### config.mk
export PLATFORM = asap7
export DESIGN_NAME = reset_sequencer
export DESIGN_NICKNAME = d
export VERILOG_FILES = /design/src/rtl/reset_seq_pkg.sv /design/src/rtl/reset_sequencer_sync_2ff.sv /design/src/rtl/reset_sequencer.sv
export SDC_FILE = /design/constraint.sdc
export NUM_CORES = 1
export LEC_CHECK = 0
export BUFFER_PORTS_ARGS = -buffer_cell BUFx3_ASAP7_75t_R
export CAP_MARGIN = 25
export CORE_ASPECT_RATIO = 0.5
export CORE_MARGIN = 3
export CORE_UTILIZATION = 55
export CORNER = BC
export DETAILED_ROUTE_END_ITERATION = 10
export PLACE_DENSITY = 0.82
export SLEW_MARGIN = 20
export SYNTH_ARGS = -nofsm -noshare
export SYNTH_HDL_FRONTEND = slang
export SYNTH_SLANG_ARGS = --single-unit
export TNS_END_PERCENT = 100
### constraint.sdc
# times in ps, capacitances in fF
create_clock -name clock -period 200 [get_ports clock]
set_input_delay 60 -clock clock [delete_from_list [all_inputs] [get_ports clock]]
set_output_delay 60 -clock clock [all_outputs]
set_load 2 [all_outputs]
### src/rtl/reset_seq_pkg.sv
// ---------------------------------------------------------------------------
// reset_seq_pkg
// Shared types and constants for the reset sequencer.
//   state_t    : sequencer FSM states
//   LOSS_CNT_W : width of the saturating lock-loss counter
// ---------------------------------------------------------------------------
package reset_seq_pkg;

  typedef enum logic [1:0] {
    ASSERT,
    WAIT_LOCK,
    RELEASE,
    RUN
  } state_t;

  localparam int unsigned LOSS_CNT_W = 8;

endpackage

### src/rtl/reset_sequencer_sync_2ff.sv
// ---------------------------------------------------------------------------
// sync_2ff
// Single-bit two-flop synchroniser with synchronous active-high reset to 0.
//   i_clk : destination clock
//   i_rst : synchronous reset, active-high
//   i_d   : asynchronous input
//   o_q   : synchronised output (two destination-clock edges of latency)
// ---------------------------------------------------------------------------
module sync_2ff (
  input  logic i_clk,
  input  logic i_rst,
  input  logic i_d,
  output logic o_q
);

  logic r_meta;
  logic r_sync;

  always_ff @(posedge i_clk) begin
    if (i_rst) begin
      r_meta <= 1'b0;
      r_sync <= 1'b0;
    end else begin
      r_meta <= i_d;
      r_sync <= r_meta;
    end
  end

  assign o_q = r_sync;

endmodule

### src/rtl/reset_sequencer.sv
// ---------------------------------------------------------------------------
// reset_sequencer
// Holds NUM_RST reset domains asserted for a minimum stretch, waits for a
// debounced PLL lock, then releases the domains one at a time in index
// order. Lock loss or a reset request during RELEASE/RUN re-asserts all.
//   clock         : PLL output clock, rising edge
//   reset         : synchronous reset, active-high
//   pll_lock      : PLL lock, asynchronous to clock
//   rst_req       : synchronous reset request, active-high level
//   rst_out       : per-domain reset, active-high, registered
//   ready         : high once every domain is released
//   lock_loss_cnt : saturating count of lock losses seen in RELEASE/RUN
// ---------------------------------------------------------------------------
module reset_sequencer
  import reset_seq_pkg::*;
#(
  parameter int unsigned NUM_RST   = 4,
  parameter int unsigned STRETCH   = 127,
  parameter int unsigned DEBOUNCE  = 8,
  parameter int unsigned STAGE_GAP = 16
) (
  input  logic                  clock,
  input  logic                  reset,
  input  logic                  pll_lock,
  input  logic                  rst_req,
  output logic [NUM_RST-1:0]    rst_out,
  output logic                  ready,
  output logic [LOSS_CNT_W-1:0] lock_loss_cnt
);

  localparam int unsigned CNT_W = $clog2(STRETCH + 1);
  localparam int unsigned FLT_W = $clog2(DEBOUNCE + 1);
  localparam int unsigned GAP_W = $clog2(STAGE_GAP + 1);
  localparam int unsigned IDX_W = (NUM_RST > 1) ? $clog2(NUM_RST) : 1;

  localparam logic [CNT_W-1:0] STRETCH_C  = CNT_W'(STRETCH);
  localparam logic [FLT_W-1:0] DEBOUNCE_C = FLT_W'(DEBOUNCE);
  localparam logic [GAP_W-1:0] GAP_LAST   = GAP_W'(STAGE_GAP - 1);
  localparam logic [IDX_W-1:0] IDX_LAST   = IDX_W'(NUM_RST - 1);
  localparam logic [IDX_W-1:0] IDX_SECOND = IDX_W'(1);

  state_t                  r_state;
  state_t                  w_state_nxt;
  logic [CNT_W-1:0]        r_cnt;
  logic [FLT_W-1:0]        r_filt;
  logic [GAP_W-1:0]        r_gap;
  logic [IDX_W-1:0]        r_idx;
  logic [NUM_RST-1:0]      r_rst_out;
  logic                    r_ready;
  logic [LOSS_CNT_W-1:0]   r_loss;

  logic                    w_lock_s;
  logic                    w_lock_ok;
  logic                    w_stretch_done;
  logic                    w_stage_tick;
  logic                    w_abort;
  logic [NUM_RST-1:0]      w_rst_nxt;
  logic                    w_ready_nxt;

  sync_2ff u_lock_sync (
    .i_clk (clock),
    .i_rst (reset),
    .i_d   (pll_lock),
    .o_q   (w_lock_s)
  );

  // Counter starts at 0 on ASSERT entry and exits once it has sampled
  // STRETCH, so rst_out[0] can first fall STRETCH+1 edges after entry.
  assign w_stretch_done = (r_cnt == STRETCH_C);
  assign w_lock_ok      = (r_filt == DEBOUNCE_C);
  assign w_stage_tick   = (r_state == RELEASE) && (r_gap == GAP_LAST);
  assign w_abort        = ((r_state == RELEASE) || (r_state == RUN)) &&
                          (!w_lock_s || rst_req);

  // State register
  always_ff @(posedge clock) begin
    if (reset) r_state <= ASSERT;
    else       r_state <= w_state_nxt;
  end

  // Next-state logic
  always_comb begin
    w_state_nxt = r_state;
    case (r_state)
      ASSERT: begin
        if (!rst_req && w_stretch_done) w_state_nxt = WAIT_LOCK;
      end
      WAIT_LOCK: begin
        if (rst_req)        w_state_nxt = ASSERT;
        else if (w_lock_ok) w_state_nxt = (NUM_RST == 1) ? RUN : RELEASE;
      end
      RELEASE: begin
        if (w_abort)                                 w_state_nxt = ASSERT;
        else if (w_stage_tick && (r_idx == IDX_LAST)) w_state_nxt = RUN;
      end
      RUN: begin
        if (w_abort) w_state_nxt = ASSERT;
      end
      default: w_state_nxt = ASSERT;
    endcase
  end

  // Output logic: next values of the registered outputs
  always_comb begin
    w_rst_nxt   = r_rst_out;
    w_ready_nxt = 1'b0;
    if ((w_state_nxt == ASSERT) || (w_state_nxt == WAIT_LOCK)) begin
      w_rst_nxt = '1;
    end else if (w_state_nxt == RUN) begin
      w_rst_nxt   = '0;
      w_ready_nxt = 1'b1;
    end else if (r_state == WAIT_LOCK) begin
      w_rst_nxt    = '1;
      w_rst_nxt[0] = 1'b0;
    end else if (w_stage_tick) begin
      w_rst_nxt[r_idx] = 1'b0;
    end
  end

  // Counters, filter and output registers
  always_ff @(posedge clock) begin
    if (reset) begin
      r_cnt     <= '0;
      r_filt    <= '0;
      r_gap     <= '0;
      r_idx     <= '0;
      r_loss    <= '0;
      r_rst_out <= '1;
      r_ready   <= 1'b0;
    end else begin
      if (!w_lock_s)      r_filt <= '0;
      else if (!w_lock_ok) r_filt <= r_filt + 1'b1;

      if ((r_state == ASSERT) && !rst_req && !w_stretch_done) r_cnt <= r_cnt + 1'b1;
      else                                                     r_cnt <= '0;

      if ((r_state == RELEASE) && !w_abort && !w_stage_tick) r_gap <= r_gap + 1'b1;
      else                                                    r_gap <= '0;

      // r_idx names the next domain to release; bit 0 goes on RELEASE entry
      if (w_state_nxt == RELEASE) begin
        if (r_state == WAIT_LOCK) r_idx <= IDX_SECOND;
        else if (w_stage_tick)    r_idx <= r_idx + 1'b1;
      end else begin
        r_idx <= '0;
      end

      if (w_abort && !w_lock_s && (r_loss != '1)) r_loss <= r_loss + 1'b1;

      r_rst_out <= w_rst_nxt;
      r_ready   <= w_ready_nxt;
    end
  end

  assign rst_out       = r_rst_out;
  assign ready         = r_ready;
  assign lock_loss_cnt = r_loss;

endmodule

==> reports/results.ini, run 1 <==
[synth]
synth_cell_type_count = 26
top_reg_cell_synth = DFFHQNx1
synth_top_cells_by_area = DFFHQNx1 43%, AND3x1 5.9%, INVx1 4.8%
seq_area_frac_synth = 0.430
mappedNetlistNets = 187
synth_adder_area_share = 0
synth-xor-area-share = 0.0270
postSynth.asyncResetShare = 0
synth-compound-area-share = 0.139
synthTopCellsByCount = 35 x DFFHQNx1, 26 x INVx1, 16 x AND3x1
post_synth_instance_area_um2 = 23.8
netlist.top_cell.by_area = DFFHQNx1
yosys.area_share.simple = 0.322
yosysTopAreaCellShare = 0.430
yosysMostFrequentCell = DFFHQNx1
synth_comb_area_leader = simple AND/OR/NAND/NOR gates
syn_inst = 183
synth_seq_cells = 35
ys_warn_count = 1
syn-mean-instance-area_um2 = 0.130

[placement]
placement.setup.worst_slack_ps = 3.00
placedCellCount = 232
count_of_buffers_inserted_at_the_top_level_ports = 16
globalplace.congestion = 0.512
dp.final_hpwl_um = 318

[detailed_routing]
detailedRoute.firstIterationViolations = 31
drt-total-wl_um = 412
avgRoutedWirePerCell_um = 1.72
detail_route.first_pass.iterations = 4
via_per_inst = 6.90
antenna_violating_nets_left = 0
drcViolationCount = 0
vias = 1648

[die]
ioPinCount = 17
chipHeight_um = 10.6
fp-row-count = 16
start_util = 0.595
total_die_area_um2 = 163
core-area_um2 = 39.9
horiz_die_dim_um = 15.3

[grt]
grt_start_max_net_pins = 11
gr-total-overflow = 0
grt_pass1_wl_um = 656
grt_util_all_layers = 0.0312
first_global_vias = 1474

[layout]
layout.cells.non_filler = 239
syn_to_final_growth_pct = 12.7
n_antenna_cell = 0
layout-drive-gt1-share = 0.319
layout.area.seq_um2 = 10.2
multi_input_comb_area_um2 = 11.6
design.final.nets = 211
num-fill-cells = 205

[clock_tree]
tritoncts.num_buffers = 5
ctsLongestPathBuffers = 2
ctsHtreeMaxLevel = 2
tritoncts = built
cts.clk_slew.worst_paths_ps = 23
clk_root_buffer_cell = BUFx2
clk_latency_worst_skew_pair_ps = 38
post_cts.resized_instances = 0
numClockSinks = 35
post-cts-setup-buffers = 0
cts-hold-fix-buffers = 0

[power]
leak_nw = 17.8
vdd_ir_drop_max_v = 0.00507
power.total_w = 0.000444
power-per-cell-area_nw_per_um2 = 16600

[sta]
finClkSkew_ps = 3.28
setup_viol = 0
report.final.slew_viol_count = 0
max_slew.worst_pin.slew_ps = 47.0
max_freq_mhz = 5460
layout_setup_ws_ps = 16.9
final.min_clock_period_ps = 183
fraction_of_the_cycle_the_final_worst_path_needs = 0.916
timing.final.hold_violations = 0
setup_total_negative_slack_ps = 0
max-slew-margin-rel = 0.853
rsz0062_at_grt = false

[worst_hold_path]
worstHoldPathType = primary input to flip-flop

[setup_path]
timing.critical_path.from_type = flip-flop
critPathRequiredTime_ps = 140
worstPathCellList = INVx1, BUFx3
critPathKind = flip-flop to primary output
cp_slowest_cell = DFFHQNx1
worst_path_largest_cell_delay_ps = 54
worstSetupEndpointType = primary output
arrival_ps = 123
worst-path-max-fanout = 6

[job]
cap_viol_max_count = 0

[run_status]
run_status = finished, final reports clean

## routing by layer
metal	global-route usage	wire [um]	vias up
M1	-	-	679
M2	0.0681	171	865
M3	0.0586	199	83
M4	0.0143	29	21
M5	0.0106	10	0
M6	0	0	0
M7	0	0	-
## placed cells by master (no fill, tap or decap), drive strengths merged
cell     n
DFFHQN  35
OR2      4
AOI21    4
NOR3     1
INV     26
AND3    16
OR5      6
NOR2     7
OA211    5
AND2    11
OAI21    7
OR4     10
AO21     4
OA21     5
XOR2     3
AO221    4
AND4     4
OR3     10
NAND2   11
AND5     1
XNOR2    1
BUF     32
## area by class of cell
type / count / share of cell area
inverters: 26 / 0.0425
clock buffers: 7 / 0.0267
well taps: 32 / 0.0349
multi-input cells: 114 / 0.433
flip-flops and latches: 35 / 0.381
repair buffers: 25 / 0.0817
## report_power, final
| group | leakage, nW | internal, W | total [W] | switching (W) |
|---|---|---|---|---|
| registers | 5.60 | 0.000263 | 0.000265 | 0.00000178 |
| clock network | 0.533 | 0.0000794 | 0.000165 | 0.0000861 |
| logic | 11.7 | 0.00000657 | 0.0000136 | 0.00000704 |
## worst max-delay path, delay by kind of cell (launching register included)
kind,cells,cell delay (ps)
DFF,1,54
buffers and inverters,2,31
## logic make-up (layout without fill, tap and decap cells)
group / Yosys count / after routing
XOR/XNOR: 4 / 4
AND/OR/NAND/NOR: 81 / 81
AO/OA/AOI/OAI: 29 / 29
flip-flops: 35 / 35
buffers and inverters: 34 / 58
## flip-flops by register name (all words and copies together) (netlist names)
name                count
lock_loss_cnt           8
r_cnt                   7
r_filt                  4
r_gap                   5
r_idx                   2
r_state                 2
ready                   1
rst_out                 4
u_lock_sync.o_q         1
u_lock_sync.r_meta      1
## worst paths after layout
check	startpoint	end	slack (ps)	cells after the start
min reg2reg	u_lock_sync.r_meta$_SDFF_PP0_	u_lock_sync.o_q$_SDFF_PP0_	31	1
max	lock_loss_cnt[4]$_SDFFE_PP0P_	lock_loss_cnt[4]	17	2
min	reset	r_state[0]$_SDFF_PP0_	30	2
max reg2reg	r_state[1]$_SDFF_PP0_	rst_out[1]$_SDFFE_PP1P_	23	4
## through the flow
| step | hold WS, ps | area, um^2 | utilization |
|---|---|---|---|
| after floorplan | 32.7 | 23.8 | - |
| after global placement | 33.0 | 26.1 | 0.653 |
| after detailed placement | 32.9 | 26.1 | 0.653 |
| after CTS | 28.9 | 26.8 | 0.671 |
| after global routing | 27.5 | 26.8 | 0.671 |
| final | 30.3 | 26.8 | 0.671 |
(Power assumes the default switching activity.)
==> run 2, diff against run 1 <==
Settings changed: PLACE_DENSITY 0.82 to 0.83, SYNTH_HIERARCHICAL set to 1, SYNTH_MINIMUM_KEEP_SIZE set to 0.
==> reports/results.ini, run 2 <==
[detailed_routing]
detailedRoute.firstIterationViolations = 46  ; +48%
drcViolationCount = 0  ; unchanged
antenna_violating_nets_left = 0  ; unchanged
detail_route.first_pass.iterations = 4  ; unchanged
vias = 1533  ; -7.0%
drt-total-wl_um = 391  ; -5.1%
avgRoutedWirePerCell_um = 1.67  ; -3.1%
via_per_inst = 6.55  ; -5.0%

[run_status]
run_status = finished, final reports clean

[placement]
dp.final_hpwl_um = 311  ; -2.4%
count_of_buffers_inserted_at_the_top_level_ports = 16  ; unchanged
placement.setup.worst_slack_ps = 12.3  ; +9.34 ps
globalplace.congestion = 0.535  ; +4.5%

[worst_hold_path]
worstHoldPathCells = 2  ; unchanged
worstHoldPathType = primary input to flip-flop
hold_path_startpoint = pll_lock

[grt]
grt_util_all_layers = 0.0315  ; +0.000323
use_m4 = 0.0253  ; +0.0110
first_global_vias = 1460  ; -0.95%
grtUsagem2 = 0.0668  ; -0.00130
gr-total-overflow = 0  ; unchanged
busiest_layer = M2
grt_start_max_net_pins = 12  ; +1
grt_pass1_wl_um = 649  ; -1.1%
globalRoutem3Util = 0.0547  ; -0.00388

[die]
total_die_area_um2 = 159  ; -2.2%
horiz_die_dim_um = 15.1  ; -1.3%
ioPinCount = 17  ; unchanged
core-area_um2 = 36.7  ; -7.9%
fp-row-count = 15  ; -1
start_util = 0.619  ; +0.0240
chipHeight_um = 10.5  ; -0.92%

[setup_path]
critPathLaunch = r_gap[3]$_SDFF_PP0_
critPathKind = flip-flop to flip-flop
worst_r2r_path_depth = 5  ; +1
worst-path-max-fanout = 5  ; -1
arrival_ps = 224  ; +101 ps
worstSetupEndpointType = flip-flop
timing.critical_path.from_type = flip-flop
critPathRequiredTime_ps = 239  ; +99 ps
r2r_start = r_gap[3]$_SDFF_PP0_

[synth]
top_reg_cell_synth = DFFHQNx1
netlist.top_cell.by_area = DFFHQNx1
yosysMostFrequentCell = DFFHQNx1
mappedNetlistNets = 177  ; -5.3%
synth_cell_type_count = 28  ; +7.7%
syn_inst = 173  ; -5.5%
yosysTopAreaCellShare = 0.448  ; +0.0187
seq_area_frac_synth = 0.448  ; +0.0187
synth_seq_cells = 35  ; unchanged
post_synth_instance_area_um2 = 22.8  ; -4.2%
ys_warn_count = 33  ; +32
synth_top_cells_by_area = DFFHQNx1 45%, AND3x1 5.8%, INVx1 4.8%
synthTopCellsByCount = 35 x DFFHQNx1, 25 x INVx1, 15 x AND3x1
postSynth.asyncResetShare = 0  ; unchanged
syn-mean-instance-area_um2 = 0.132  ; +1.4%

[sta]
finClkSkew_ps = 3.39  ; +0.115 ps
max_slew.worst_pin.slew_ps = 59.5  ; +12.5 ps
max-slew-margin-rel = 0.814  ; -0.0390
final.min_clock_period_ps = 185  ; +1.76 ps
setup_viol = 0  ; unchanged
layout_setup_ws_ps = 15.1  ; -1.76 ps
report.final.slew_viol_count = 0  ; unchanged
timing.final.hold_violations = 0  ; unchanged
setup_total_negative_slack_ps = 0  ; unchanged
rsz0062_at_grt = false
max_freq_mhz = 5410  ; -0.95%
fraction_of_the_cycle_the_final_worst_path_needs = 0.924  ; +0.00879

[layout]
multi_input_comb_area_um2 = 11.1  ; -4.0%
layout.area.seq_um2 = 10.2  ; unchanged
layout.cells.most_common_list = 35 x DFFHQNx1, 26 x BUFx3, 25 x INVx1, 15 x AND3x1, 12 x AND2x2
num-fill-cells = 201  ; -2.0%
n_antenna_cell = 0  ; unchanged
mostFrequentLayoutCell = DFFHQNx1
syn_to_final_growth_pct = 16.3
layout-drive-gt1-share = 0.348  ; +0.0292
largest_reg_flops = 8  ; unchanged
design.final.nets = 207  ; -1.9%

[clock_tree]
cts.clk_slew.worst_paths_ps = 24  ; about the same
ctsLongestPathBuffers = 2  ; unchanged
numClockSinks = 35  ; unchanged
tritoncts = built
clk_root_buffer_cell = BUFx2
ctsHtreeMaxLevel = 2  ; unchanged
cts-hold-fix-buffers = 0  ; unchanged
post_cts.resized_instances = 0  ; unchanged
clk_latency_worst_skew_pair_ps = 38  ; about the same
tritoncts.num_buffers = 5  ; unchanged
post-cts-setup-buffers = 0  ; unchanged

[power]
power-per-cell-area_nw_per_um2 = 17100  ; +2.9%
vdd_ir_drop_max_v = 0.00414  ; -18%
leak_nw = 18.1  ; +1.6%

[job]
cap_viol_max_count = 0  ; unchanged

run 2: cell count changes in the layout (fill, tap and decap cells not counted), sizes merged, moves of 2 or more:
cell,previous run,this run
AND2,11,13
AOI21,4,2
INV,26,28
AO21,4,8
OR4,10,5
XNOR2,1,5
AO221,4,1
NAND2,11,8
OR5,6,3
OA211,5,3
run 2: area by class of cell:
class	count	area share
multi-input combinational	108	0.420
inverter	27	0.0457
timing repair buffer	26	0.0859
tap	30	0.0330
sequential	35	0.385
clock buffer	7	0.0270
clock inverter	1	0.00275
run 2: critical path, cell delays in order (launching register included):
cell      delay [ps]
DFFHQNx1          43
OR4x1             38
OR4x2             39
AO21x1            17
OA211x2           25
OR3x2             24
run 2: per-layer routing:
| metal | vias up | wire length, um |
|---|---|---|
| M7 | - | 0 |
| M6 | 0 | 0 |
| M5 | 0 | 6 |
| M4 | 14 | 56 |
| M3 | 80 | 165 |
| M2 | 806 | 162 |
| M1 | 633 | - |
run 2: final timing paths:
kind                                         to  slack [ps]
setup / recovery        rst_out[3]$_SDFFE_PP1P_          15
hold reg to reg      u_lock_sync/o_q$_SDFF_PP0_          34
hold / removal    u_lock_sync/r_meta$_SDFF_PP0_          30
setup reg to reg        rst_out[3]$_SDFFE_PP1P_          15
run 2: through the flow:
step | hold slack (ps) | utilization | total power, W | instances | instance area (um^2)
2_1_floorplan | 32.4 | - | 0.000285 | 173 | 22.8
3_3_place_gp | 33.1 | 0.699 | 0.000290 | 226 | 25.7
3_5_place_dp | 33.3 | 0.699 | 0.000290 | 226 | 25.7
4_1_cts | 29.7 | 0.721 | 0.000452 | 234 | 26.5
5_1_grt | 27.7 | 0.721 | 0.000463 | 234 | 26.5
6_report | 30.5 | 0.721 | 0.000452 | 234 | 26.5
run 2: cell families (layout without fill, tap and decap cells):
logic type	count (synthesis)	count (layout)	synth area share
flops	35	35	0.448
simple gates	72	72	0.299
buf+inv	30	61	0.0628
xor+xnor	9	9	0.0647
compound gates	27	27	0.126
run 2: power by group:
| part | total, W | internal [W] | switching (W) |
|---|---|---|---|
| Clock | 0.000173 | 0.0000820 | 0.0000908 |
| Sequential | 0.000264 | 0.000263 | 0.00000121 |
| Combinational | 0.0000147 | 0.00000672 | 0.00000797 |
==> run 3, diff against run 2 <==
Settings changed: CTS_BUF_LIST set to BUFx16f_ASAP7_75t_R.
==> reports/results.ini, run 3 (synthesis gave the netlist of run 2 again) <==
[detailed_routing]
drcViolationCount = 0  ; unchanged
antenna_violating_nets_left = 0  ; unchanged
avgRoutedWirePerCell_um = 1.70  ; +1.5%
vias = 1517  ; -1.0%
detail_route.first_pass.iterations = 2  ; -2
drt-total-wl_um = 397  ; +1.5%
detailedRoute.firstIterationViolations = 60  ; +30%
via_per_inst = 6.48  ; -1.0%

[power]
power-per-cell-area_nw_per_um2 = 23000  ; +35%
cell_internal_pwr_w = 0.000508  ; +44%
part_of_the_power_in_registers = 0.425  ; -0.160
switching_power_total_w = 0.000126  ; +26%
power.share.clock = 0.551  ; +0.169
power.total_w = 0.000633  ; +40%
vdd_ir_drop_max_v = 0.00806  ; +95%
power.share.combinational = 0.023  ; -0.010
power.switching_fraction = 0.199  ; -0.0226
leak_nw = 19.3  ; +6.4%

[sta]
max-slew-margin-rel = 0.814  ; unchanged
max_slew.worst_pin.slew_ps = 59.5  ; -0.0000305 ps
report.final.slew_viol_count = 0  ; unchanged
finClkSkew_ps = 2.17  ; -1.22 ps
max_freq_mhz = 5350  ; -1.2%
rsz0062_at_grt = false
final.min_clock_period_ps = 187  ; +2.17 ps
layout_setup_ws_ps = 12.9  ; -2.17 ps
timing.final.hold_violations = 0  ; unchanged
fraction_of_the_cycle_the_final_worst_path_needs = 0.935  ; +0.0109
setup_viol = 0  ; unchanged
setup_total_negative_slack_ps = 0  ; unchanged

[layout]
mostFrequentLayoutCell = DFFHQNx1
largest_reg_flops = 8  ; unchanged
design.final.nets = 207  ; unchanged
layout.cells.most_common_list = 35 x DFFHQNx1, 26 x BUFx3, 25 x INVx1, 15 x AND3x1, 12 x AND2x2
final_design_area_no_fill_um2 = 27.5  ; +3.8%
syn_to_final_growth_pct = 20.8
n_antenna_cell = 0  ; unchanged
layout-drive-gt1-share = 0.348  ; unchanged

[die]
core-area_um2 = 36.7  ; unchanged
start_util = 0.619  ; unchanged
total_die_area_um2 = 159  ; unchanged
ioPinCount = 17  ; unchanged
fp-row-count = 15  ; unchanged
horiz_die_dim_um = 15.1  ; unchanged
chipHeight_um = 10.5  ; unchanged

[grt]
gr-total-overflow = 0  ; unchanged
grt_start_max_net_pins = 12  ; unchanged
grt_pass1_wl_um = 661  ; +1.8%
first_global_vias = 1470  ; +0.68%
grt_util_all_layers = 0.0318  ; +0.000299

[clock_tree]
ctsLongestPathBuffers = 2  ; unchanged
cts.clk_slew.worst_paths_ps = 8  ; -16 ps
cts-hold-fix-buffers = 0  ; unchanged
clk_root_buffer_cell = BUFx16f
post-cts-setup-buffers = 0  ; unchanged
post_cts.resized_instances = 0  ; unchanged
tritoncts = built
numClockSinks = 35  ; unchanged
tritoncts.num_buffers = 5  ; unchanged
clk_latency_worst_skew_pair_ps = 31  ; -7 ps
ctsHtreeMaxLevel = 2  ; unchanged

[setup_path]
worstSetupEndpointType = flip-flop
timing.critical_path.from_type = flip-flop
setup_slack_reg_to_reg_ps = 13  ; -2 ps
arrival_ps = 213  ; -11 ps
critPathKind = flip-flop to flip-flop
worst-path-max-fanout = 5  ; unchanged
critPathRequiredTime_ps = 226  ; -13 ps

[placement]
globalplace.congestion = 0.535  ; unchanged
placement.cell_area_um2 = 25.7  ; unchanged
count_of_buffers_inserted_at_the_top_level_ports = 16  ; unchanged
dp.final_hpwl_um = 311  ; unchanged
placement.setup.worst_slack_ps = 12.3  ; unchanged

[run_status]
run_status = finished, final reports clean

[worst_hold_path]
worstHoldPathType = flip-flop to flip-flop

[job]
cap_viol_max_count = 0  ; unchanged

[run 3: changes by cell type in the layout (fill, tap and decap cells not counted), sizes merged]
cell | previous run | this run
BUF | 33 | 31
INV | 28 | 30
[run 3: power by group through the flow]
| stage | combinational, W | clock (W) | sequential, W |
|---|---|---|---|
| floorplan | 0.00000906 | 0 | 0.000276 |
| global placement | 0.0000144 | 0 | 0.000275 |
| detailed placement | 0.0000146 | 0 | 0.000275 |
| CTS | 0.0000147 | 0.000349 | 0.000270 |
| global route | 0.0000153 | 0.000359 | 0.000269 |
| finish | 0.0000147 | 0.000349 | 0.000269 |
[run 3: layout make-up]
type | count | area [um^2]
sequential | 35 | 10.2
multi-input combinational | 108 | 11.1
clock buffer | 5 | 1.60
timing repair buffer | 26 | 2.27
inverter | 27 | 1.21
tap | 30 | 0.875
fill | 194 | 9.26
clock inverter | 3 | 0.190
[run 3: worst max-delay path: stages, from the launching register on]
cell      delay [ps]
DFFHQNx1          39
OR4x1             38
OR4x2             39
AO21x1            17
OA211x2           25
OR3x2             24
[run 3: layer usage]
layer  global-route usage  share of wire  vias to the layer above  wire length (um)
M7                      0              0                        -                 0
M4                 0.0253           0.14                       12                56
M5                0.00535          0.010                        0                 4
M1                      -              -                      633                 -
M6                      0              0                        0                 0
M3                 0.0582           0.44                       75               176
M2                 0.0663           0.40                      797               159
[run 3: final timing paths]
check,start,end,cells after the start
min,u_lock_sync/r_meta$_SDFF_PP0_,u_lock_sync/o_q$_SDFF_PP0_,1
min reg2reg,u_lock_sync/r_meta$_SDFF_PP0_,u_lock_sync/o_q$_SDFF_PP0_,1
max,r_gap[3]$_SDFF_PP0_,rst_out[3]$_SDFFE_PP1P_,5
max reg2reg,r_gap[3]$_SDFF_PP0_,rst_out[3]$_SDFFE_PP1P_,5
[run 3: through the flow]
| stage | util | hold slack (ps) | std cells |
|---|---|---|---|
| 2_1_floorplan | - | 32.4 | 173 |
| 3_3_place_gp | 0.699 | 33.1 | 226 |
| 3_5_place_dp | 0.699 | 33.3 | 226 |
| 4_1_cts | 0.748 | 33.6 | 234 |
| 5_1_grt | 0.748 | 34.2 | 234 |
| 6_report | 0.748 | 33.4 | 234 |
